## src/rtl/mbox_cmd_scheduler_if.sv

```systemverilog
// mbox_cmd_scheduler_if
// Bundles the post, mailbox RAM, SPI engine and completion signals of the
// mailbox command scheduler.
//   master : the scheduler side (drives post_err, ram_*, spi_cmd*, done_*,
//            pending, busy)
//   slave  : the environment side (drives post_*, ram_rdata, spi_cmd_ready,
//            spi_done, spi_rdata)
interface mbox_cmd_scheduler_if #(
  parameter int N_SLOTS = 16,
  parameter int ADDR_W  = 5
);
  logic              post_valid;
  logic [ADDR_W-1:0] post_slot;
  logic              post_err;

  logic              ram_en;
  logic              ram_we;
  logic [ADDR_W-1:0] ram_addr;
  logic [40:0]       ram_wdata;
  logic [40:0]       ram_rdata;

  logic              spi_cmd_valid;
  logic              spi_cmd_ready;
  logic [40:0]       spi_cmd;
  logic              spi_done;
  logic [31:0]       spi_rdata;

  logic              done_valid;
  logic [ADDR_W-1:0] done_slot;
  logic              done_rd;
  logic              done_err;

  logic [N_SLOTS-1:0] pending;
  logic              busy;

  modport master (
    input  post_valid, post_slot, ram_rdata, spi_cmd_ready, spi_done, spi_rdata,
    output post_err, ram_en, ram_we, ram_addr, ram_wdata, spi_cmd_valid, spi_cmd,
           done_valid, done_slot, done_rd, done_err, pending, busy
  );

  modport slave (
    output post_valid, post_slot, ram_rdata, spi_cmd_ready, spi_done, spi_rdata,
    input  post_err, ram_en, ram_we, ram_addr, ram_wdata, spi_cmd_valid, spi_cmd,
           done_valid, done_slot, done_rd, done_err, pending, busy
  );
endinterface

```

## src/rtl/mbox_cmd_scheduler.sv

```systemverilog
// mbox_cmd_scheduler
// Sequencer for the SPI command mailbox RAM. Posted slot indices set bits in
// a pending bitmap; slots are served round-robin: fetch the command word,
// offer it to the SPI engine, write read results back into the same slot and
// pulse a completion.
// Command word: [40] rd, [39:32] register address, [31:0] data.
// Ports:
//   clk  : clock
//   rst  : synchronous reset, active-high
//   bus  : mbox_cmd_scheduler_if.master (post, RAM port, SPI engine,
//          completion, pending bitmap, busy)
// Optional feature macro: CMD_TIMEOUT_EN -- bounds WAIT_SPI to TIMEOUT_CYC
// cycles; an expired read writes back data 0 and completes with done_err=1.
// Without it WAIT_SPI waits indefinitely and done_err is tied to 0.
//
// state     | meaning
// ----------+----------------------------------------------------------
// IDLE      | nothing in service; picks the next pending slot
// FETCH     | RAM read of the selected slot
// CAPTURE   | RAM read data registered into cmd_q
// ISSUE     | command offered to the SPI engine until accepted
// WAIT_SPI  | read accepted, waiting for spi_done
// WRITEBACK | read result written back into the slot
// COMPLETE  | completion pulse, slot cleared, round-robin pointer advanced
module mbox_cmd_scheduler #(
  parameter int N_SLOTS     = 16,
  parameter int ADDR_W      = 5,
  parameter int TIMEOUT_CYC = 1024
) (
  input  logic                 clk,
  input  logic                 rst,
  mbox_cmd_scheduler_if.master bus
);

  if ((2 ** ADDR_W) < N_SLOTS) begin : g_bad_addr_w
    $error("ADDR_W too small for N_SLOTS");
  end
  if (TIMEOUT_CYC < 2) begin : g_bad_timeout
    $error("TIMEOUT_CYC must be at least 2");
  end

  typedef enum logic [2:0] {
    IDLE, FETCH, CAPTURE, ISSUE, WAIT_SPI, WRITEBACK, COMPLETE
  } state_t;

  state_t             state;
  logic [N_SLOTS-1:0] pending_q;
  logic [ADDR_W-1:0]  rr_ptr;
  logic [ADDR_W-1:0]  slot_q;
  logic [40:0]        cmd_q;

  logic               post_err_q;
  logic               ram_en_q;
  logic               ram_we_q;
  logic [ADDR_W-1:0]  ram_addr_q;
  logic [40:0]        ram_wdata_q;
  logic               spi_valid_q;
  logic               done_valid_q;
  logic [ADDR_W-1:0]  done_slot_q;
  logic               done_rd_q;
  logic               busy_q;

`ifdef CMD_TIMEOUT_EN
  localparam int CNT_W = $clog2(TIMEOUT_CYC);
  logic [CNT_W-1:0]   tmo_cnt;
  logic               tmo_q;
  logic               done_err_q;
`endif

  // Post acceptance. The slot being cleared in COMPLETE does not count as a
  // duplicate, so a repost in that cycle is accepted and its set wins.
  logic               post_in_range;
  logic               post_dup;
  logic               post_ok;
  logic [N_SLOTS-1:0] post_mask;
  logic [N_SLOTS-1:0] clr_mask;

  always_comb begin
    post_in_range = int'(bus.post_slot) < N_SLOTS;
    post_mask     = N_SLOTS'(1) << bus.post_slot;
    clr_mask      = (state == COMPLETE) ? (N_SLOTS'(1) << slot_q) : '0;
    post_dup      = |(pending_q & post_mask & ~clr_mask);
    post_ok       = bus.post_valid && post_in_range && !post_dup;
  end

  // Round-robin pick: rotate the bitmap so rr_ptr lands on bit 0, take the
  // lowest set bit, then add rr_ptr back modulo N_SLOTS.
  logic [N_SLOTS-1:0] rot;
  logic [N_SLOTS-1:0] rot_sh;
  logic [ADDR_W-1:0]  sel_slot;
  int                 sel_off;
  int                 sel_sum;

  always_comb begin
    rot     = N_SLOTS'({pending_q, pending_q} >> rr_ptr);
    rot_sh  = '0;
    sel_off = 0;
    for (int i = N_SLOTS - 1; i >= 0; i--) begin
      rot_sh = rot >> i;
      if (rot_sh[0]) sel_off = i;
    end
    sel_sum = int'(rr_ptr) + sel_off;
    if (sel_sum >= N_SLOTS) sel_sum = sel_sum - N_SLOTS;
    sel_slot = ADDR_W'(sel_sum);
  end

  always_ff @(posedge clk) begin
    if (rst) begin
      state        <= IDLE;
      pending_q    <= '0;
      rr_ptr       <= '0;
      slot_q       <= '0;
      cmd_q        <= '0;
      post_err_q   <= 1'b0;
      ram_en_q     <= 1'b0;
      ram_we_q     <= 1'b0;
      ram_addr_q   <= '0;
      ram_wdata_q  <= '0;
      spi_valid_q  <= 1'b0;
      done_valid_q <= 1'b0;
      done_slot_q  <= '0;
      done_rd_q    <= 1'b0;
      busy_q       <= 1'b0;
`ifdef CMD_TIMEOUT_EN
      tmo_cnt      <= '0;
      tmo_q        <= 1'b0;
      done_err_q   <= 1'b0;
`endif
    end else begin
      pending_q    <= (pending_q & ~clr_mask) | (post_ok ? post_mask : '0);
      post_err_q   <= bus.post_valid && !post_ok;
      ram_en_q     <= 1'b0;
      ram_we_q     <= 1'b0;
      ram_addr_q   <= '0;
      ram_wdata_q  <= '0;
      done_valid_q <= 1'b0;
      done_slot_q  <= '0;
      done_rd_q    <= 1'b0;
`ifdef CMD_TIMEOUT_EN
      done_err_q   <= 1'b0;
`endif
      case (state)
        IDLE: begin
          if (|pending_q) begin
            slot_q     <= sel_slot;
            ram_en_q   <= 1'b1;
            ram_addr_q <= sel_slot;
            busy_q     <= 1'b1;
            state      <= FETCH;
          end
        end
        FETCH: state <= CAPTURE;
        CAPTURE: begin
          cmd_q       <= bus.ram_rdata;
          spi_valid_q <= 1'b1;
          state       <= ISSUE;
        end
        ISSUE: begin
          if (bus.spi_cmd_ready) begin
            spi_valid_q <= 1'b0;
            if (cmd_q[40]) begin
              state <= WAIT_SPI;
`ifdef CMD_TIMEOUT_EN
              tmo_cnt <= CNT_W'(TIMEOUT_CYC - 1);
              tmo_q   <= 1'b0;
`endif
            end else begin
              done_valid_q <= 1'b1;
              done_slot_q  <= slot_q;
              done_rd_q    <= 1'b0;
              state        <= COMPLETE;
            end
          end
        end
        WAIT_SPI: begin
          // spi_done on the expiry cycle wins over the timeout
          if (bus.spi_done) begin
            ram_en_q    <= 1'b1;
            ram_we_q    <= 1'b1;
            ram_addr_q  <= slot_q;
            ram_wdata_q <= {1'b1, cmd_q[39:32], bus.spi_rdata};
            state       <= WRITEBACK;
          end
`ifdef CMD_TIMEOUT_EN
          else if (tmo_cnt == '0) begin
            ram_en_q    <= 1'b1;
            ram_we_q    <= 1'b1;
            ram_addr_q  <= slot_q;
            ram_wdata_q <= {1'b1, cmd_q[39:32], 32'h0};
            tmo_q       <= 1'b1;
            state       <= WRITEBACK;
          end else begin
            tmo_cnt <= tmo_cnt - 1'b1;
          end
`endif
        end
        WRITEBACK: begin
          done_valid_q <= 1'b1;
          done_slot_q  <= slot_q;
          done_rd_q    <= cmd_q[40];
`ifdef CMD_TIMEOUT_EN
          done_err_q   <= tmo_q;
`endif
          state        <= COMPLETE;
        end
        COMPLETE: begin
          rr_ptr <= (slot_q == ADDR_W'(N_SLOTS - 1)) ? '0 : slot_q + 1'b1;
          busy_q <= 1'b0;
          state  <= IDLE;
        end
        default: state <= IDLE;
      endcase
    end
  end

  assign bus.post_err      = post_err_q;
  assign bus.ram_en        = ram_en_q;
  assign bus.ram_we        = ram_we_q;
  assign bus.ram_addr      = ram_addr_q;
  assign bus.ram_wdata     = ram_wdata_q;
  assign bus.spi_cmd_valid = spi_valid_q;
  assign bus.spi_cmd       = cmd_q;
  assign bus.done_valid    = done_valid_q;
  assign bus.done_slot     = done_slot_q;
  assign bus.done_rd       = done_rd_q;
  assign bus.pending       = pending_q;
  assign bus.busy          = busy_q;
`ifdef CMD_TIMEOUT_EN
  assign bus.done_err      = done_err_q;
`else
  assign bus.done_err      = 1'b0;
`endif

endmodule

```

## src/flat_wrapper.sv

```systemverilog
// flat-port wrapper written by rule: the top's interface ports become plain ports
module mbox_cmd_scheduler_flat 
#(
  parameter int N_SLOTS     = 16,
  parameter int ADDR_W      = 5,
  parameter int TIMEOUT_CYC = 1024
)
  (clk, rst, bus_post_valid, bus_post_slot, bus_ram_rdata, bus_spi_cmd_ready, bus_spi_done, bus_spi_rdata, bus_post_err, bus_ram_en, bus_ram_we, bus_ram_addr, bus_ram_wdata, bus_spi_cmd_valid, bus_spi_cmd, bus_done_valid, bus_done_slot, bus_done_rd, bus_done_err, bus_pending, bus_busy);
  mbox_cmd_scheduler_if #(.N_SLOTS(N_SLOTS), .ADDR_W(ADDR_W)) bus_i ();
  input  logic clk;
  input  logic rst;
  input wire logic [$bits(bus_i.post_valid)-1:0] bus_post_valid;
  input wire logic [$bits(bus_i.post_slot)-1:0] bus_post_slot;
  input wire logic [$bits(bus_i.ram_rdata)-1:0] bus_ram_rdata;
  input wire logic [$bits(bus_i.spi_cmd_ready)-1:0] bus_spi_cmd_ready;
  input wire logic [$bits(bus_i.spi_done)-1:0] bus_spi_done;
  input wire logic [$bits(bus_i.spi_rdata)-1:0] bus_spi_rdata;
  output wire logic [$bits(bus_i.post_err)-1:0] bus_post_err;
  output wire logic [$bits(bus_i.ram_en)-1:0] bus_ram_en;
  output wire logic [$bits(bus_i.ram_we)-1:0] bus_ram_we;
  output wire logic [$bits(bus_i.ram_addr)-1:0] bus_ram_addr;
  output wire logic [$bits(bus_i.ram_wdata)-1:0] bus_ram_wdata;
  output wire logic [$bits(bus_i.spi_cmd_valid)-1:0] bus_spi_cmd_valid;
  output wire logic [$bits(bus_i.spi_cmd)-1:0] bus_spi_cmd;
  output wire logic [$bits(bus_i.done_valid)-1:0] bus_done_valid;
  output wire logic [$bits(bus_i.done_slot)-1:0] bus_done_slot;
  output wire logic [$bits(bus_i.done_rd)-1:0] bus_done_rd;
  output wire logic [$bits(bus_i.done_err)-1:0] bus_done_err;
  output wire logic [$bits(bus_i.pending)-1:0] bus_pending;
  output wire logic [$bits(bus_i.busy)-1:0] bus_busy;
  assign bus_i.post_valid = bus_post_valid;
  assign bus_i.post_slot = bus_post_slot;
  assign bus_i.ram_rdata = bus_ram_rdata;
  assign bus_i.spi_cmd_ready = bus_spi_cmd_ready;
  assign bus_i.spi_done = bus_spi_done;
  assign bus_i.spi_rdata = bus_spi_rdata;
  assign bus_post_err = bus_i.post_err;
  assign bus_ram_en = bus_i.ram_en;
  assign bus_ram_we = bus_i.ram_we;
  assign bus_ram_addr = bus_i.ram_addr;
  assign bus_ram_wdata = bus_i.ram_wdata;
  assign bus_spi_cmd_valid = bus_i.spi_cmd_valid;
  assign bus_spi_cmd = bus_i.spi_cmd;
  assign bus_done_valid = bus_i.done_valid;
  assign bus_done_slot = bus_i.done_slot;
  assign bus_done_rd = bus_i.done_rd;
  assign bus_done_err = bus_i.done_err;
  assign bus_pending = bus_i.pending;
  assign bus_busy = bus_i.busy;
  mbox_cmd_scheduler #(.N_SLOTS(N_SLOTS), .ADDR_W(ADDR_W), .TIMEOUT_CYC(TIMEOUT_CYC)) u_core (.clk(clk), .rst(rst), .bus(bus_i));
endmodule
```

## config.mk

```make
export PLATFORM = asap7
export DESIGN_NAME = mbox_cmd_scheduler_flat
export DESIGN_NICKNAME = d
export VERILOG_FILES = /design/src/rtl/mbox_cmd_scheduler_if.sv /design/src/rtl/mbox_cmd_scheduler.sv /design/src/flat_wrapper.sv
export SDC_FILE = /design/constraint.sdc
export NUM_CORES = 1
export LEC_CHECK = 0
export BUFFER_PORTS_ARGS = -buffer_cell BUFx3_ASAP7_75t_R
export CORE_UTILIZATION = 35
export CORNER = WC
export DETAILED_ROUTE_END_ITERATION = 10
export PLACE_DENSITY = 0.54
export SYNTH_ARGS = -nofsm -noshare
export SYNTH_HDL_FRONTEND = slang
export SYNTH_SLANG_ARGS = --single-unit
```

## constraint.sdc

```tcl
# times in ps, capacitances in fF
create_clock -name clk -period 2050 [get_ports clk]
set_input_delay 102.5 -clock clk [delete_from_list [all_inputs] [get_ports clk]]
set_output_delay 102.5 -clock clk [all_outputs]
set_load 2 [all_outputs]
```

## asap7_excerpts/config.mk

```make
# Excerpt of asap7/config.mk
# A value set with ?= is a default, which the design's own settings replace.
export DONT_USE_CELLS          = *x1p*_ASAP7* *xp*_ASAP7*
export DONT_USE_CELLS          += SDF* ICG*
export IO_PLACER_H             ?= M4
export IO_PLACER_V             ?= M5
export MIN_ROUTING_LAYER       ?= M2
export MIN_CLK_ROUTING_LAYER   ?= M4
export MAX_ROUTING_LAYER       ?= M7
```

## asap7_excerpts/tech.lef

```lef
# Excerpt of asap7/lef/asap7_tech_1x_201209.lef
LAYER M2
  TYPE ROUTING ;
  DIRECTION HORIZONTAL ;
  WIDTH 0.018 ;
  PITCH 0.045 0.036 ;
END M2
LAYER M3
  TYPE ROUTING ;
  DIRECTION VERTICAL ;
  PITCH 0.036 ;
  WIDTH 0.018 ;
END M3
LAYER M4
  TYPE ROUTING ;
  DIRECTION HORIZONTAL ;
  PITCH 0.048 ;
  WIDTH 0.024 ;
END M4
LAYER M5
  TYPE ROUTING ;
  DIRECTION VERTICAL ;
  PITCH 0.048 ;
  WIDTH 0.024 ;
END M5
LAYER M6
  TYPE ROUTING ;
  DIRECTION HORIZONTAL ;
  PITCH 0.064 ;
  WIDTH 0.032 ;
END M6
LAYER M7
  TYPE ROUTING ;
  DIRECTION VERTICAL ;
  PITCH 0.064 ;
  WIDTH 0.032 ;
  TYPE ROUTING ;
  DIRECTION VERTICAL ;
END M7
# Excerpt of asap7/lef/asap7sc7p5t_28_R_1x_220121a.lef
SITE asap7sc7p5t
  CLASS CORE ;
  SIZE 0.054 BY 0.270 ;
END asap7sc7p5t
```

## asap7_excerpts/setRC.tcl

```tcl
# Excerpt of asap7/setRC.tcl
# Resistance in kohm and capacitance in fF, per um of wire. Final timing uses extracted values instead.
set_layer_rc -layer M2 -resistance 4.62311E-02 -capacitance 1.84542E-01
set_layer_rc -layer M3 -resistance 3.63251E-02 -capacitance 1.53955E-01
set_layer_rc -layer M4 -resistance 2.03083E-02 -capacitance 1.89434E-01
set_layer_rc -layer M5 -resistance 1.93005E-02 -capacitance 1.71593E-01
set_layer_rc -layer M6 -resistance 1.18619E-02 -capacitance 1.76146E-01
set_layer_rc -layer M7 -resistance 1.25311E-02 -capacitance 1.47030E-01
set_wire_rc -signal -resistance 3.23151E-02 -capacitance 1.73323E-01
set_wire_rc -clock -resistance 5.13971E-02 -capacitance 1.44549E-01
```

## asap7_excerpts/cells.lib

```liberty
/* An excerpt, not the whole library; the values are those that the flow read. Cells: for some kinds
   of gate, the type with the most total area after synthesis of the first run. Some cells of the
   worst setup path after layout of the first run are included. Delay tables are given for some arcs
   of that path. Of an arc's conditions, only those that set its delay on the path are kept. Further
   tables are examples, with their first few index points only. Units and nominal conditions, the
   same in each file, are given once. Everything else is left out. */
/* asap7/lib/NLDM/asap7sc7p5t_AO_RVT_SS_nldm_211120.lib.gz */
library (asap7sc7p5t_AO_RVT_SS_nldm_211120) {
  delay_model : table_lookup;
  capacitive_load_unit (1,ff);
  leakage_power_unit : "1pW";
  time_unit : "1ps";
  voltage_unit : "1V";
  input_threshold_pct_fall : 50;
  input_threshold_pct_rise : 50;
  nom_temperature : 100;
  nom_voltage : 0.63;
  output_threshold_pct_fall : 50;
  output_threshold_pct_rise : 50;
  slew_lower_threshold_pct_fall : 10;
  slew_lower_threshold_pct_rise : 10;
  slew_upper_threshold_pct_fall : 90;
  slew_upper_threshold_pct_rise : 90;
  operating_conditions (PVT_0P63V_100C) {
    process : 1;
    temperature : 100;
    voltage : 0.63;
  }
  lu_table_template (delay_template_7x7_x1) {
    variable_1 : input_net_transition;
    variable_2 : total_output_net_capacitance;
  }
  cell (AOI211x1_ASAP7_75t_R) {
    area : 0.17496;
    pin (Y) {
      direction : output;
      function : "(!A1 * !B * !C) + (!A2 * !B * !C)";
      timing () {
        related_pin : "B";
        timing_sense : negative_unate;
        timing_type : combinational;
        when : "(!A1 * A2 * !C)";
        cell_rise (delay_template_7x7_x1) {
          index_1 ("5, 10, 20, 40, 80, 160, 320");
          index_2 ("0.72, 1.44, 2.88, 5.76, 11.52, 23.04, 46.08");
          values ( \
            "19.316, 26.2156, 39.914, 67.2047, 121.711, 230.675, 448.6", \
            "20.5107, 27.4455, 41.1606, 68.4948, 123.004, 231.976, 449.908", \
            "22.7881, 29.7859, 43.5676, 70.8626, 125.471, 234.394, 452.334", \
            "26.772, 34.2965, 48.1468, 75.5967, 130.016, 239.151, 456.936", \
            "31.9448, 41.0821, 56.8921, 84.7029, 139.31, 248.584, 466.319", \
            "38.5189, 50.0013, 69.4632, 101.938, 158.621, 267.547, 484.82", \
            "45.9894, 60.5177, 85.6927, 126.368, 192.575, 306.19, 522.68" \
          );
        }
      }
    }
    pin (A1) {
      direction : input;
      capacitance : 0.760731;
      rise_capacitance : 0.758134;
      fall_capacitance : 0.760731;
    }
    pin (A2) {
      direction : input;
      capacitance : 0.842862;
      rise_capacitance : 0.833361;
      fall_capacitance : 0.842862;
    }
    pin (B) {
      direction : input;
      capacitance : 0.820116;
      rise_capacitance : 0.811382;
      fall_capacitance : 0.820116;
    }
    pin (C) {
      direction : input;
      capacitance : 0.904409;
      rise_capacitance : 0.904409;
      fall_capacitance : 0.901558;
    }
  }
}
/* asap7/lib/NLDM/asap7sc7p5t_INVBUF_RVT_SS_nldm_220122.lib.gz */
library (asap7sc7p5t_INVBUF_RVT_SS_nldm_211120) {
  cell (BUFx2_ASAP7_75t_R) {
    area : 0.0729;
    leakage_power () {
      value : 1885.9;
    }
    pin (Y) {
      direction : output;
      function : "A";
    }
    pin (A) {
      direction : input;
      capacitance : 0.5065;
      rise_capacitance : 0.5065;
      fall_capacitance : 0.506375;
    }
  }
  cell (INVx1_ASAP7_75t_R) {
    area : 0.04374;
    leakage_power () {
      value : 707.158;
    }
    pin (Y) {
      direction : output;
      function : "!A";
    }
    pin (A) {
      direction : input;
      capacitance : 0.578766;
      rise_capacitance : 0.578766;
      fall_capacitance : 0.578112;
    }
  }
}
/* asap7/lib/NLDM/asap7sc7p5t_OA_RVT_SS_nldm_211120.lib.gz */
library (asap7sc7p5t_OA_RVT_SS_nldm_211120) {
  lu_table_template (delay_template_7x7_x1) {
    variable_1 : input_net_transition;
    variable_2 : total_output_net_capacitance;
  }
  cell (OA211x2_ASAP7_75t_R) {
    area : 0.11664;
    leakage_power () {
      value : 2244.72;
    }
    pin (Y) {
      direction : output;
      function : "(A1 * B * C) + (A2 * B * C)";
    }
    pin (A1) {
      direction : input;
      capacitance : 0.452518;
      rise_capacitance : 0.450054;
      fall_capacitance : 0.452518;
    }
    pin (A2) {
      direction : input;
      capacitance : 0.481403;
      rise_capacitance : 0.481403;
      fall_capacitance : 0.480953;
    }
    pin (B) {
      direction : input;
      capacitance : 0.364942;
      rise_capacitance : 0.364942;
      fall_capacitance : 0.359935;
    }
    pin (C) {
      direction : input;
      capacitance : 0.375156;
      rise_capacitance : 0.375156;
      fall_capacitance : 0.368269;
    }
  }
  cell (OAI22x1_ASAP7_75t_R) {
    area : 0.1458;
    pin (Y) {
      direction : output;
      function : "(!A1 * !A2) + (!B1 * !B2)";
      timing () {
        related_pin : "B2";
        timing_sense : negative_unate;
        timing_type : combinational;
        when : "(A1 * A2 * !B1)";
        cell_rise (delay_template_7x7_x1) {
          index_1 ("5, 10, 20, 40, 80, 160, 320");
          index_2 ("0.72, 1.44, 2.88, 5.76, 11.52, 23.04, 46.08");
          values ( \
            "17.6772, 22.3749, 31.5162, 49.8177, 86.336, 159.267, 305.025", \
            "18.9897, 23.6786, 32.9529, 51.2652, 87.7583, 160.708, 306.467", \
            "21.9911, 26.6105, 35.9896, 54.3224, 90.6809, 163.766, 309.42", \
            "27.8868, 33.1101, 42.398, 60.7225, 97.0654, 169.92, 315.593", \
            "35.8354, 42.7211, 54.273, 73.6625, 110.118, 182.87, 327.724", \
            "46.125, 55.226, 70.5963, 96.1358, 136.715, 209.265, 354.239", \
            "60.4224, 72.1848, 92.2308, 125.768, 178.752, 261.712, 406.584" \
          );
        }
      }
    }
    pin (A1) {
      direction : input;
      capacitance : 0.986373;
      rise_capacitance : 0.978498;
      fall_capacitance : 0.986373;
    }
    pin (A2) {
      direction : input;
      capacitance : 1.12479;
      rise_capacitance : 1.12479;
      fall_capacitance : 1.12278;
    }
    pin (B1) {
      direction : input;
      capacitance : 0.900174;
      rise_capacitance : 0.900174;
      fall_capacitance : 0.897666;
    }
    pin (B2) {
      direction : input;
      capacitance : 1.03847;
      rise_capacitance : 1.03847;
      fall_capacitance : 1.02743;
    }
  }
}
/* asap7/lib/NLDM/asap7sc7p5t_SEQ_RVT_SS_nldm_220123.lib */
library (asap7sc7p5t_SEQ_RVT_SS_nldm_220123) {
  power_lut_template (passive_power_template_7x1) {
    variable_1 : input_transition_time;
  }
  cell (DFFHQNx1_ASAP7_75t_R) {
    area : 0.2916;
    leakage_power () {
      value : 3148.24;
    }
    pin (QN) {
      direction : output;
      function : "IQN";
    }
    pin (CLK) {
      direction : input;
      capacitance : 0.446638;
      rise_capacitance : 0.446567;
      fall_capacitance : 0.446638;
      internal_power () {
        when : "(!D * !QN)";
        fall_power (passive_power_template_7x1) {
          index_1 ("5, 10");
          values ( \
            "0.451302, 0.449199" \
          );
        }
      }
    }
    pin (D) {
      direction : input;
      capacitance : 0.524726;
      rise_capacitance : 0.524726;
      fall_capacitance : 0.518657;
    }
    ff (IQN,IQNN) {
      clocked_on : "CLK";
      next_state : "!D";
    }
  }
}
/* asap7/lib/NLDM/asap7sc7p5t_SIMPLE_RVT_SS_nldm_211120.lib.gz */
library (asap7sc7p5t_SIMPLE_RVT_SS_nldm_211120) {
  lu_table_template (delay_template_7x7_x1) {
    variable_1 : input_net_transition;
    variable_2 : total_output_net_capacitance;
  }
  cell (NAND2x1_ASAP7_75t_R) {
    area : 0.08748;
    leakage_power () {
      value : 1019.9;
    }
    pin (Y) {
      direction : output;
      function : "(!A) + (!B)";
    }
    pin (A) {
      direction : input;
      capacitance : 0.924899;
      rise_capacitance : 0.924899;
      fall_capacitance : 0.89242;
    }
    pin (B) {
      direction : input;
      capacitance : 0.924444;
      rise_capacitance : 0.924352;
      fall_capacitance : 0.924444;
    }
  }
  cell (OR4x1_ASAP7_75t_R) {
    area : 0.10206;
    pin (Y) {
      direction : output;
      function : "(A) + (B) + (C) + (D)";
      timing () {
        related_pin : "D";
        timing_sense : positive_unate;
        timing_type : combinational;
        cell_fall (delay_template_7x7_x1) {
          index_1 ("5, 10, 20, 40, 80, 160, 320");
          index_2 ("0.72, 1.44, 2.88, 5.76, 11.52, 23.04, 46.08");
          values ( \
            "56.8821, 63.1783, 73.3117, 90.016, 119.582, 175.923, 287.422", \
            "57.9101, 64.2198, 74.318, 91.0416, 120.609, 176.954, 288.462", \
            "59.705, 66.0229, 76.118, 92.8381, 122.403, 178.752, 290.258", \
            "62.8918, 69.2171, 79.3043, 96.0238, 125.631, 181.93, 293.455", \
            "68.3739, 74.7798, 84.9038, 101.72, 131.353, 187.615, 299.114", \
            "75.2236, 81.9544, 92.5313, 109.861, 140.027, 196.596, 308.073", \
            "85.4376, 92.6479, 103.887, 121.816, 152.666, 209.758, 321.758" \
          );
        }
      }
    }
    pin (A) {
      direction : input;
      capacitance : 0.553988;
      rise_capacitance : 0.553988;
      fall_capacitance : 0.55117;
    }
    pin (B) {
      direction : input;
      capacitance : 0.50988;
      rise_capacitance : 0.503481;
      fall_capacitance : 0.50988;
    }
    pin (C) {
      direction : input;
      capacitance : 0.505853;
      rise_capacitance : 0.497947;
      fall_capacitance : 0.505853;
    }
    pin (D) {
      direction : input;
      capacitance : 0.524946;
      rise_capacitance : 0.515291;
      fall_capacitance : 0.524946;
    }
  }
}
```

Yosys cells after proc, flatten, opt, wreduce, memory -nomap -nowiden
Cells that the tools add are included.
{"block": "op_classes", "addsub": 3, "magnitude_cmp": 2, "n_eq_ne": 10, "shift": 3, "muxes": 42, "bitwise_logic": 8, "n_reduce_logical": 17}
{"operator": "two-way mux 4 bit", "count": 16}
{"operator": "AND 16 bit", "count": 3}
{"operator": "two-way mux 41 bit", "count": 1}
{"operator": "two-way mux 16 bit", "count": 2}
{"operator": "OR reduction 16 bit", "count": 2}
{"operator": "<< shifter 1 x 5 -> 16 bit, first input constant", "count": 2}
{"operator": ">> shifter 32 x 5 -> 16 bit", "count": 1}
{"operator": "two-way mux 5 bit", "count": 6}
{"operator": "case mux 5 bit (2 select lines)", "count": 2}
{"operator": "case mux 3 bit (6 select lines)", "count": 1}
{"operator": "NOT 16 bit", "count": 1}
{"operator": "OR 16 bit", "count": 1}
{"operator": "== test 3 bit, second input constant", "count": 3}
{"operator": "two-way mux 3 bit", "count": 3}
{"operator": "case mux 1 bit (2 select lines)", "count": 4}
{"operator": "adder 5 x 4 -> 6 bit", "count": 1}
{"operator": "== test 3 x 2 -> 1 bit, second input constant", "count": 2}
{"operator": ">= comparator 6 x 5 -> 1 bit, second input constant", "count": 1}
{"operator": "two-way mux 1 bit", "count": 6}
{"operator": "AND reduction 2 bit", "count": 3}
{"operator": "adder 5 x 1 -> 5 bit, second input constant", "count": 1}
{"operator": "== test 5 x 4 -> 1 bit, second input constant", "count": 1}
{"operator": "less-than comparator 5 bit, second input constant", "count": 1}
{"operator": "subtractor 5 bit, second input constant", "count": 1}
{"operator": "other kinds (12)", "count": 20}
{"block": "totals", "reg_bits": 128, "in_bits": 83, "out_inout_bits": 116, "elab_cells": 101}

Depth between registers and ports, before layout
Gate-level depths: netlist of the first run.
{"block": "depth", "depth_word": 22, "depth_mapped": 15, "depth_no_buf": 12}

Worst setup path after synthesis of the first run
OpenSTA, ideal clock, no wires.
{"block": "synth_timing", "path_kind": "register -> register", "startpoint": "register u_core.rr_ptr[1]", "endpoint": "register u_core.ram_addr_q[1], in the netlist u_core.bus.ram_addr[1]", "setup_time_ps": 28.1, "arrival_time_ps": 681.1, "required_time_ps": 2021.9, "slack_ps": 1340.8, "stages_incl_launch_ff": 16, "path_buffers": 3, "period_less_slack_ps": 709.2, "path_cell_list": "DFFHQNx1 > BUFx6f > BUFx3 > NAND2x1 > OA21x2 > AOI211x1 > OR3x1 > AO221x1 > AO221x1 > AO211x2 > AO21x1 > BUFx2 > FAx1 > INVx1 > OAI22x1 > AND2x2"}
{"item": "from (decl)", "line": "mbox_cmd_scheduler.sv:48", "text": "logic [ADDR_W-1:0] rr_ptr;"}
{"item": "from (signal assigned)", "line": "mbox_cmd_scheduler.sv:207", "text": "rr_ptr <= (slot_q == ADDR_W'(N_SLOTS - 1)) ? '0 : slot_q + 1'b1;"}
{"item": "to (signal assigned)", "line": "mbox_cmd_scheduler.sv:147", "text": "ram_addr_q <= sel_slot;"}
{"item": "to (signal assigned)", "line": "mbox_cmd_scheduler.sv:180", "text": "ram_addr_q <= slot_q;"}
{"item": "to (decl)", "line": "mbox_cmd_scheduler.sv:55", "text": "logic [ADDR_W-1:0] ram_addr_q;"}

Use of the excerpt's cells after synthesis of the first run
{"cell": "DFFHQNx1", "count": 123, "area_um2": 35.867}
{"cell": "OA211x2", "count": 79, "area_um2": 9.215}
{"cell": "BUFx2", "count": 92, "area_um2": 6.707}
{"cell": "NAND2x1", "count": 74, "area_um2": 6.474}
{"cell": "INVx1", "count": 132, "area_um2": 5.774}
{"cell": "OR4x1", "count": 8, "area_um2": 0.816}
{"cell": "OAI22x1", "count": 4, "area_um2": 0.583}
{"cell": "AOI211x1", "count": 3, "area_um2": 0.525}
{"cell": "types not in the excerpt (33)", "count": 325, "area_um2": 34.234}
{"cell": "total", "count": 840, "area_um2": 100.194}

Worst setup path after layout of the first run, arc by arc
With extracted wires. A load is pins plus wire; the timer also models wire resistance, so a delay can differ from the table's value at that load.
{"block": "layout_path_start", "path_kind": "register -> register", "launch_clk_at_ps": 120.8}
{"cell": "DFFHQNx2", "pins": "CLK->QN", "edge_in_out": "rise->rise", "input_wire_delay_ps": 0.0, "input_slew_ps": 22.6, "load_cap_fF": 18.42, "arc_delay_ps": 151.6}
{"cell": "BUFx2", "pins": "A->Y", "edge_in_out": "rise->rise", "input_wire_delay_ps": 3.7, "input_slew_ps": 159.5, "load_cap_fF": 24.66, "arc_delay_ps": 135.1}
{"cell": "NAND2x1", "pins": "A->Y", "edge_in_out": "rise->fall", "input_wire_delay_ps": 1.1, "input_slew_ps": 191.8, "load_cap_fF": 1.38, "arc_delay_ps": 37.6}
{"cell": "OA211x2", "pins": "B->Y", "edge_in_out": "fall->fall", "input_wire_delay_ps": 0.1, "input_slew_ps": 42.1, "load_cap_fF": 0.97, "arc_delay_ps": 63.3}
{"cell": "AOI211x1", "pins": "B->Y", "edge_in_out": "fall->rise", "input_wire_delay_ps": 0.1, "input_slew_ps": 22.6, "load_cap_fF": 4.14, "arc_delay_ps": 56.0}
{"cell": "NOR3x1", "pins": "C->Y", "edge_in_out": "rise->fall", "input_wire_delay_ps": 0.4, "input_slew_ps": 129.4, "load_cap_fF": 0.66, "arc_delay_ps": 49.1}
{"cell": "OR4x1", "pins": "D->Y", "edge_in_out": "fall->fall", "input_wire_delay_ps": 0.1, "input_slew_ps": 48.9, "load_cap_fF": 2.49, "arc_delay_ps": 77.6}
{"cell": "AO211x2", "pins": "B->Y", "edge_in_out": "fall->fall", "input_wire_delay_ps": 0.4, "input_slew_ps": 41.6, "load_cap_fF": 2.34, "arc_delay_ps": 47.2}
{"cell": "AO21x1", "pins": "A2->Y", "edge_in_out": "fall->fall", "input_wire_delay_ps": 0.2, "input_slew_ps": 21.9, "load_cap_fF": 1.44, "arc_delay_ps": 37.8}
{"cell": "NAND2x1", "pins": "B->Y", "edge_in_out": "fall->rise", "input_wire_delay_ps": 0.1, "input_slew_ps": 22.6, "load_cap_fF": 1.90, "arc_delay_ps": 26.3}
{"cell": "FAx1", "pins": "B->SN", "edge_in_out": "rise->rise", "input_wire_delay_ps": 0.1, "input_slew_ps": 42.6, "load_cap_fF": 1.33, "arc_delay_ps": 78.6}
{"cell": "INVx1", "pins": "A->Y", "edge_in_out": "rise->fall", "input_wire_delay_ps": 0.1, "input_slew_ps": 99.8, "load_cap_fF": 1.14, "arc_delay_ps": 31.4}
{"cell": "OAI22x1", "pins": "B2->Y", "edge_in_out": "fall->rise", "input_wire_delay_ps": 0.1, "input_slew_ps": 33.9, "load_cap_fF": 0.52, "arc_delay_ps": 24.7}
{"cell": "AND2x2", "pins": "B->Y", "edge_in_out": "rise->rise", "input_wire_delay_ps": 0.0, "input_slew_ps": 39.8, "load_cap_fF": 0.65, "arc_delay_ps": 36.0}
{"block": "layout_path_end", "arrival_time_ps": 979.8, "required_time_ps": 2151.0, "slack_ps": 1171.2}

==> impl_metrics.csv, run 1 <==
group,metric,value,unit
outcome,status,"complete, no violations",
pwr,p_int,0.1275,mW
placement,port_buffers,195,
critical_path,crit_type,"register to register",
global_route,first_global_vias,6674,
timing,fmax,1138,MHz
routing,vias,7494,
yosys,ys_warn_count,1,
routing,wire_per_inst,2.086,microns
global_route,grtUsageTotal,7.821,%
timing,rsz0062_at_grt,"false",
placement,dp.cells,1069,
pwr,p_leak,1901,nW
yosys,synthDistinctLibCells,41,
timing,drv_slew,0,
critical_path,critPathArrivalTime,980,ps
floorplan,initial_utilization,35.53,%
pwr,pwr-share-seq,39.1,%
critical_path,worst_setup_path_end_kind,"register",
global_route,grt_pass1_wl,3543,microns
yosys,synth_ff_type,"DFFHQNx1",
floorplan,die_w,18.92,microns
timing,hold_violations,0,
critical_path,cp_max_fo,34,
placement,place_congestion,0.5513,
routing,drcViolationCount,0,
pwr,clkPwrFrac,37.5,%
routing,wirelength,2347,microns
yosys,syn_inst,840,
floorplan,fp-row-count,62,
global_route,grt_max_degree,84,
final_layout,diodes,0,
pwr,power.density,1464,mW/mm^2
yosys,async_flop_share,0,%
routing,firstDrtPassIters,4,
routing,wl_m3,1047,microns
yosys,ys_seq_elements,123,
final_layout,stdcell_count,1125,
routing,routed_via_density,6.661,
yosys,synthesis.area,100.2,sq um
global_route,overflow,0,
clock_network,numCtsBuffers,17,
clock_network,clk_pin_slew,24,ps
run,maxCapViolations,0,
yosys,yosysSeqAreaShare,35.80,%
timing,setup_viol,0,
timing,fin_skew,9.040,ps
placement,dp_hpwl,1804,microns
final_layout,nNetsFinal,1072,
clock_network,h-tree-depth,4,
timing,relSlewSlack,20.22,%
final_layout,regArea,35.90,sq um
final_layout,multi_input_area,50.81,sq um
min_path,min_path_type,"input pin to register",
clock_network,cts_tree,"done",
pwr,p_sw,0.04943,mW
timing,tightest_slew,255.3,ps
routing,wl_m4,176,microns
pwr,swShare,27.65,%
clock_network,cts_buffer_depth,2,
routing,final_antenna_net_count,0,
pwr,pwr-share-comb,23.4,%
critical_path,required,2151,ps
pwr,power,0.1788,mW
clock_network,clockRootBuffer,"BUFx4",
final_layout,syn_to_final_growth,21.93,%
floorplan,ios,199,
floorplan,die_h,18.92,microns
routing,initialDrtViolationCount,261,
final_layout,drive_gt1_share,44.56,%
clock_network,insertion_delay,123,ps
routing,maxUsedRoutingLayer,"M5",
timing,finalWorstPathRequiredPeriod,878.8,ps
timing,setup_tns,0,ps
floorplan,die-area,357.9,sq um
pwr,irDropWorstVdd,0.0006333,V
clock_network,numClockSinks,123,
timing,period_share,42.87,%
yosys,syn_area_per_cell,0.1193,sq um
final_layout,fill_cells,1456,
routing,drt-m2-wl,994,microns
floorplan,design.core.area,282.0,sq um
critical_path,crit_path_start_kind,"register",
[cells in the mapped netlist, types with 16 or more instances]
cell type / count / share of area (%)
NOR2x1: 23 / 2.0
AND2x2: 62 / 5.4
NAND2x1: 74 / 6.5
OR3x1: 48 / 4.2
OA21x2: 20 / 2.0
DFFHQNx1: 123 / 36
INVx1: 132 / 5.8
AOI21x1: 28 / 3.3
BUFx2: 92 / 6.7
OA211x2: 79 / 9.2
AO21x1: 36 / 3.1
AO221x1: 16 / 2.3
AND3x1: 20 / 1.7
[critical path, stage by stage, from the launching register on]
cell and delay [ps]:
DFFHQNx2 152, BUFx2 135, NAND2x1 38, OA211x2 63, AOI211x1 56, NOR3x1 49
OR4x1 78, AO211x2 47, AO21x1 38, NAND2x1 26, FAx1 79, INVx1 31
OAI22x1 25, AND2x2 36
[power groups by stage]
stage	Sequential, mW	Combinational [mW]	Clock [mW]
floorplan	0.0713	0.0334	0
global placement	0.0719	0.0413	0
detailed placement	0.0719	0.0413	0
CTS	0.0699	0.0415	0.0681
global route	0.0702	0.0440	0.0703
finish	0.0699	0.0418	0.0671
[final timing paths]
| kind | from | endpoint | slack [ps] | depth (start not counted) |
|---|---|---|---|---|
| worst max-delay path | u_core.rr_ptr[1] | u_core.bus.ram_addr[1] | 1171 | 13 |
| worst min-delay path | bus_spi_rdata[28] | u_core.bus.ram_wdata[28] | 8 | 2 |
| worst max register to register | u_core.rr_ptr[1] | u_core.bus.ram_addr[1] | 1171 | 13 |
| worst min register to register | u_core.bus.spi_cmd_valid | u_core.bus.spi_cmd_valid | 98 | 2 |
[metal layers]
layer,global-route usage [%],vias to the layer above
M6,0,0
M3,14.07,424
M1,-,3054
M5,3.168,0
M7,0,-
M4,2.291,120
M2,19.03,3896
[cell type report]
cell class | instances | area share (%)
multi-input combinational | 483 | 41.59
sequential | 123 | 29.38
timing repair buffer | 226 | 15.85
inverter | 134 | 4.834
clock buffer | 22 | 3.867
tap | 124 | 2.960
clock inverter | 10 | 1.408
tie | 3 | 0.1074
[state kept, by name, indices dropped and copies added, names as in the netlist]
register	cells
u_core.bus.spi_cmd_valid	1
u_core.bus.ram_wdata	41
u_core.bus.ram_addr	4
u_core.rr_ptr	4
u_core.bus.done_slot	4
u_core.state	3
u_core.bus.post_err	1
u_core.bus.busy	1
u_core.bus.done_rd	1
u_core.bus.done_valid	1
u_core.slot_q	4
u_core.bus.spi_cmd	41
u_core.bus.pending	16
u_core.bus.ram_en	1
[repair_timing]
action                    4_1_cts  5_1_grt
gates resized for setup         0        0
setup buffers                   0        0
hold endpoints to repair        0       24
hold buffers                    0       24
[cell usage in the layout (no fill, tap or decap), types with 4 or more instances in the layout]
cell type,netlist,final
OA21x2,20,20
AND2x2,62,62
OR2x2,8,8
DFFHQNx1,123,121
OAI21x1,5,5
BUFx2,92,31
OAI22x1,4,4
INVx1,132,131
NOR2x1,23,23
AO21x1,36,36
AND3x1,20,20
AO221x1,16,16
OR4x1,8,8
AO211x2,4,4
NAND2x2,4,4
BUFx3,4,195
NAND3x1,8,8
OA211x2,79,79
BUFx10,0,18
NAND2x1,74,74
NOR3x1,8,8
AOI21x1,28,28
OR3x1,48,48
AND4x1,5,5
[through the flow]
stage | cell area, sq um | hold WS (ps) | util [%] | setup WS, ps
floorplan | 100.3 | 94.49 | - | 1341
CTS | 120.4 | 0.3485 | 42.70 | 1174
global route | 122.2 | 0.1709 | 43.32 | 1137
finish | 122.2 | 8.082 | 43.32 | 1171
detailed placement | 114.0 | 98.46 | 40.41 | 1175
global placement | 114.0 | 96.52 | 40.41 | 1177
[cell families after synthesis]
kind of cell	Yosys count	share of synthesized area [%]
other	1	0.04366
AOI/OAI and AO/OA	206	24.40
DFF	123	35.80
buffers and inverters	233	13.45
xor gates and xnor gates	4	0.6548
and+or+nand+nor	272	25.45
adders and majority gates	1	0.2037
(Power assumes the default switching activity.)
==> run 2, diff against run 1 <==
- ABC_AREA: not set -> 1
- PLACE_DENSITY: 0.54 -> 0.56
- clock period: 2050 -> 720 ps (I/O delays scaled with it)
==> impl_metrics.csv, run 2 <==
group,metric,value,unit
outcome,status,"complete, no violations",
timing,fmax,1430,MHz
yosys,async_flop_share,0,%
final_layout,drive_gt1_share,50.24,%
final_layout,final_common_cell,"BUFx2",
pwr,irDropWorstVdd,0.002149,V
clock_network,numClockSinks,123,
final_layout,syn_to_final_growth,45.11,%
placement,dp_hpwl,1707,microns
critical_path,r2r_slack,21,ps
min_path,min_path_type,"input pin to register",
global_route,overflow,0,
placement,dp.cells,1094,
yosys,yosysMostFrequentCell,"INVx1",
routing,initialDrtViolationCount,130,
critical_path,crit_type,"register to register",
pwr,pwr-share-seq,32.2,%
yosys,ys_seq_elements,123,
timing,setup_viol,0,
final_layout,final_cell_mix,"BUFx2, BUFx3, INVx1, DFFHQNx1, OA21x2",
yosys,synth_area_leaders,"DFFHQNx1, OA21x2, INVx1",
critical_path,crit_start,"u_core.rr_ptr[0]",
clock_network,insertion_delay,123,ps
floorplan,initial_utilization,35.72,%
run,maxCapViolations,0,
pwr,swShare,29.26,%
floorplan,die_w,18.47,microns
clock_network,numCtsBuffers,17,
critical_path,crit_path_start_kind,"register",
min_path,hp-start,"rst",
timing,drv_slew,0,
routing,wl_m3,1120,microns
clock_network,h-tree-depth,4,
routing,firstDrtPassIters,4,
global_route,first_global_vias,7877,
routing,vias,8141,
yosys,yosys-top-cells-count,"INVx1, DFFHQNx1, OA21x2",
floorplan,design.core.area,265.9,sq um
global_route,grtUsageTotal,8.547,%
timing,setup_tns,0,ps
routing,wire_per_inst,1.768,microns
critical_path,required,814,ps
routing,final_antenna_net_count,0,
critical_path,cp_max_fo,12,
timing,hold_violations,0,
min_path,whs_endpoint,"u_core.bus.pending[0]",
final_layout,nNetsFinal,1315,
final_layout,stdcell_count,1364,
placement,port_buffers,195,
yosys,yosysSeqAreaShare,37.76,%
yosys,syn_area_per_cell,0.1164,sq um
yosys,synth_ff_type,"DFFHQNx1",
placement,place_congestion,0.5528,
clock_network,clockRootBuffer,"BUFx4",
critical_path,reg2reg_depth,20,
min_path,hold-path-cell-count,3,
routing,drt-m2-wl,948,microns
yosys,synth_top_area_share,37.76,%
pwr,pwr-share-comb,31.6,%
timing,fin_ws,20.86,ps
yosys,synth_top_area_cell,"DFFHQNx1",
pwr,p_sw,0.1771,mW
yosys,ys_warn_count,1,
critical_path,critPathArrivalTime,793,ps
floorplan,die_h,18.47,microns
global_route,grt_pass1_wl,3801,microns
routing,wl_m4,225,microns
final_layout,fill_cells,1382,
pwr,power,0.6052,mW
placement,pre_cts_slack,23.95,ps
pwr,p_leak,2253,nW
timing,finalWorstPathRequiredPeriod,699.1,ps
pwr,clkPwrFrac,36.2,%
final_layout,diodes,0,
routing,drcViolationCount,0,
yosys,synthDistinctLibCells,33,
yosys,syn_inst,816,
routing,wirelength,2412,microns
timing,relSlewSlack,21.92,%
clock_network,clk_pin_slew,24,ps
floorplan,ios,199,
timing,rsz0062_at_grt,"true",
critical_path,worstReg2RegStart,"u_core.rr_ptr[0]",
pwr,p_int,0.4259,mW
floorplan,die-area,341.3,sq um
clock_network,cts_tree,"done",
timing,tightest_slew,249.9,ps
timing,fin_skew,9.065,ps
critical_path,worst_setup_path_end_kind,"register",
pwr,power.density,4390,mW/mm^2
floorplan,fp-row-count,60,
yosys,synthesis.area,94.99,sq um
clock_network,cts_buffer_depth,2,
timing,period_share,97.10,%
global_route,grt_max_degree,62,
critical_path,r2r-end,"u_core.slot_q[3]",
routing,routed_via_density,5.968,
-- run 2: changes by cell type after synthesis, moves of 7 or more --
cell,change
NOR3x1,-8
AND2x2,-35
NAND2x1,-14
OAI21x1,+30
OR2x2,-8
AND3x1,+42
INVx1,+27
OA211x2,-76
BUFx2,-51
AO21x1,+17
AO221x1,-16
AOI21x1,+23
OR4x1,-7
OA21x2,+70
-- run 2: worst max path at each step --
| stage | endpoint | slack (ps) | cells after the start |
|---|---|---|---|
| floorplan | u_core.bus.ram_addr[1] | 68 | 17 |
| detailed placement | u_core.slot_q[3] | 24 | 19 |
| global placement | u_core.bus.ram_addr[3] | 30 | 19 |
| global route | u_core.slot_q[3] | -0.4 | 20 |
| finish | u_core.slot_q[3] | 21 | 20 |
| CTS | u_core.slot_q[3] | 16 | 19 |
-- run 2: through the flow --
stage               cell area [sq um]  util (%)  hold slack, ps
floorplan                       95.08         -           39.88
global placement                112.3     42.22           64.94
global route                    137.8     51.83           5.886
detailed placement              112.3     42.22           65.38
CTS                             136.8     51.43          -8.361
finish                          137.8     51.83           6.162
-- run 2: worst max-delay path, stage by stage, from the launching register on --
cell,delay [ps]
DFFHQNx2,102
BUFx2,41
BUFx4f,40
AND2x2,44
OAI21x1,27
AOI21x1,26
OR3x1,50
OA31x2,52
NAND2x1,28
NOR2x1,23
INVx1,15
AO21x2,30
INVx2,12
OAI21x1,22
AND2x4,37
NAND2x1,15
OAI21x1,28
INVx2,19
NAND2x2,19
NAND2x2,17
AOI21x1,19
-- run 2: repair_timing --
action                                  in CTS  in global routing
resized for setup                            0                  3
hold endpoints to repair                    98                 13
endpoints found under the setup margin       0                  4
setup buffers                                0                  3
hold buffers                               227                  6
-- run 2: kinds of logic (layout without fill, tap and decap cells) --
| group | count (synthesis) | after routing | share of synthesized area (%) |
|---|---|---|---|
| flip-flops | 123 | 123 | 37.76 |
| AND/OR/NAND/NOR | 235 | 235 | 22.81 |
| XOR/XNOR | 3 | 3 | 0.5065 |
| adder cells (fa/ha/maj) | 1 | 1 | 0.2149 |
| other | 1 | 3 | 0.04605 |
| buffers and inverters | 216 | 642 | 12.51 |
| AO/OA/AOI/OAI | 237 | 237 | 26.16 |
-- run 2: area by class of cell --
| cell class | count | area (sq um) | share of cell area (%) |
|---|---|---|---|
| clock inverter | 10 | 2.391 | 1.735 |
| tie | 3 | 0.1312 | 0.09520 |
| timing repair buffer | 446 | 35.84 | 26.00 |
| multi-input combinational | 476 | 47.20 | 34.24 |
| inverter | 164 | 7.348 | 5.331 |
| sequential | 123 | 35.88 | 26.03 |
| clock buffer | 22 | 5.555 | 4.030 |
| tap | 120 | 3.499 | 2.539 |
-- run 2: power groups by stage --
stage	Combinational (mW)	Clock (mW)	Sequential, mW
floorplan	0.132	0	0.200
global placement	0.169	0	0.201
detailed placement	0.168	0	0.201
CTS	0.191	0.221	0.195
global route	0.202	0.227	0.196
finish	0.191	0.219	0.195
-- run 2: routing by layer --
metal  up-vias  GRT usage [%]  share of wire, %
M7           -              0                 0
M6           0              0                 0
M5           0          2.486               4.9
M4         129          3.810               9.3
M3         407          16.84                46
M2        4166          18.71                39
M1        3439              -                 -
==> run 3, diff against run 2 <==
- CORE_UTILIZATION: 35 -> 49
- PLACE_DENSITY: 0.56 -> 0.75
==> impl_metrics.csv, run 3 (same netlist as run 2, synthesis figures left out) <==
group,metric,value,unit
outcome,status,"complete, no violations",
floorplan,ios,199,
placement,dp_hpwl,1588,microns
timing,setup_viol,0,
final_layout,final_core_util,70.96,%
critical_path,crit_chain,"BUFx12f > NAND2x1 > NAND2x1 > NAND2x1 > NAND2x1 > AND2x2 > NOR2x2 > NOR2x1 > AO21x1 > AND3x1 > AO21x2 > NAND3x1 > INVx1 > AO21x1 > INVx1 > OAI21x1 > AOI21x1 > NAND2x2 > AOI21x1",
pwr,p_leak,2229,nW
critical_path,cp.depth,19,
pwr,irDropWorstVdd,0.002349,V
run,maxCapViolations,0,
clock_network,h-tree-depth,4,
critical_path,worstReg2RegStart,"u_core.rr_ptr[0]",
floorplan,fp-row-count,51,
critical_path,crit_path_start_kind,"register",
final_layout,multi_input_area,47.20,sq um
critical_path,reg2reg_depth,19,
routing,initialDrtViolationCount,219,
timing,finalWorstPathRequiredPeriod,699.2,ps
timing,holdWs,2.355,ps
global_route,first_global_vias,8090,
critical_path,cp_max_fo,24,
timing,fmax,1430,MHz
critical_path,crit_path_top_delay_cell,"DFFHQNx2",
clock_network,numClockSinks,123,
final_layout,final_cell_mix,"BUFx2, BUFx3, INVx1, DFFHQNx1, OA21x2",
clock_network,cts_tree,"done",
final_layout,diodes,0,
final_layout,nNetsFinal,1309,
routing,routed_via_density,6.343,
critical_path,required,815,ps
critical_path,worst_setup_path_end_kind,"register",
critical_path,crit_start,"u_core.rr_ptr[0]",
final_layout,regArea,35.88,sq um
min_path,min_path_type,"input pin to register",
floorplan,die_h,15.92,microns
routing,drcViolationCount,0,
timing,fin_skew,10.66,ps
routing,wl_m3,1199,microns
clock_network,clockRootBuffer,"BUFx4",
critical_path,crit_type,"register to register",
routing,final_antenna_net_count,0,
global_route,grt_max_degree,60,
routing,wirelength,2437,microns
timing,period_share,97.11,%
routing,vias,8499,
routing,firstDrtPassIters,4,
final_layout,fill_cells,867,
critical_path,critical_path.endpoint,"u_core.slot_q[3]",
critical_path,cp_common_cell,"NAND2x1",
critical_path,critPathArrivalTime,795,ps
floorplan,design.core.area,191.1,sq um
routing,wire_per_inst,1.819,microns
floorplan,die_w,15.92,microns
critical_path,crit_path_max_incr_delay,117,ps
critical_path,crit_family,"simple AND/OR/NAND/NOR gates",
global_route,grt_pass1_wl,3817,microns
final_layout,final_common_cell,"BUFx2",
clock_network,insertion_delay,125,ps
clock_network,cts_buffer_depth,2,
critical_path,r2r_slack,21,ps
timing,drv_slew,0,
timing,hold_violations,0,
placement,place_congestion,0.5669,
global_route,grtUsageTotal,11.70,%
timing,relSlewSlack,20.03,%
timing,tightest_slew,255.9,ps
global_route,overflow,0,
clock_network,cts_setup_buffers,0,
placement,port_buffers,195,
final_layout,drive_gt1_share,50.00,%
critical_path,cp_num_buf_inv,3,
final_layout,syn_to_final_growth,42.76,%
floorplan,initial_utilization,49.71,%
clock_network,clk_pin_slew,23,ps
clock_network,numCtsBuffers,17,
floorplan,die-area,253.5,sq um
routing,drt-m2-wl,834,microns
critical_path,r2r-end,"u_core.slot_q[3]",
routing,wl_m4,267,microns
pwr,power.density,4352,mW/mm^2
-- run 3: changes by cell type in the layout (fill, tap and decap cells not counted) --
cell and change:
BUFx6f -2, BUFx5 +2, BUFx24 -2, INVx5 +4
BUFx2 -3, BUFx10 +2, CKINVDCx5p33 -1, INVx3 -1
CKINVDCx8 -1, INVx6 -1, CKINVDCx6p67 -1, BUFx4 -1
BUFx3 -1
-- run 3: cell type report --
cell class	count	share of cell area, %
Inverter	164	5.419
Clock buffer	23	3.838
Multi-Input combinational cell	476	34.80
Tie cell	3	0.09676
Timing Repair Buffer	440	26.00
Sequential cell	123	26.46
Clock inverter	9	1.193
Tap cell	102	2.193
-- run 3: metrics by stage --
step / cell area (sq um) / TNS [ps] / cells / setup slack [ps] / total power [mW]
final: 135.6 / 0 / 1340 / 20.83 / 0.5902
after global placement: 111.7 / 0 / 1075 / 31.00 / 0.3669
after global routing: 135.6 / -1.191 / 1340 / -0.7242 / 0.6050
after floorplan: 95.08 / 0 / 818 / 68.50 / 0.3323
after detailed placement: 111.7 / 0 / 1075 / 21.88 / 0.3676
after CTS: 134.7 / 0 / 1329 / 15.72 / 0.5869
-- run 3: worst register-to-register path, stage delays in order, from the launching register on --
cell	delay, ps
DFFHQNx2	117
BUFx12f	49
NAND2x1	40
NAND2x1	24
NAND2x1	21
NAND2x1	23
AND2x2	36
NOR2x2	20
NOR2x1	16
AO21x1	52
AND3x1	37
AO21x2	44
NAND3x1	28
INVx1	20
AO21x1	35
INVx1	17
OAI21x1	24
AOI21x1	31
NAND2x2	22
AOI21x1	19
-- run 3: timing repair --
item | CTS | global route
hold endpoints to repair | 98 | 24
gates resized for setup | 0 | 2
hold buffers | 222 | 11
endpoints found under the setup margin | 0 | 6
-- run 3: how the worst min path moves through the flow --
stage | start | cells past startpoint | slack [ps] | endpoint
floorplan | bus_spi_done | 1 | 40 | u_core.bus.ram_wdata[40]
global placement | bus_spi_rdata[30] | 2 | 65 | u_core.bus.ram_wdata[30]
detailed placement | bus_spi_rdata[28] | 2 | 65 | u_core.bus.ram_wdata[28]
CTS | bus_spi_cmd_ready | 3 | -45 | u_core.bus.spi_cmd_valid
global route | bus_ram_rdata[37] | 4 | 0.007 | u_core.bus.spi_cmd[37]
finish | bus_ram_rdata[37] | 4 | 2 | u_core.bus.spi_cmd[37]
-- run 3: power breakdown --
group          switching (mW)  leakage, nW  total [mW]  internal (mW)
registers             0.00730          312       0.197          0.189
logic                  0.0923         1790       0.191         0.0968
clock network          0.0753          127       0.203          0.127
total                   0.175         2230       0.590          0.413
-- run 3: metal layers --
| metal | track usage (%) | vias to the layer above |
|---|---|---|
| M7 | 0 | - |
| M6 | 0 | 0 |
| M5 | 3.866 | 2 |
| M4 | 4.686 | 149 |
| M3 | 24.08 | 569 |
| M2 | 24.38 | 4352 |
| M1 | - | 3427 |
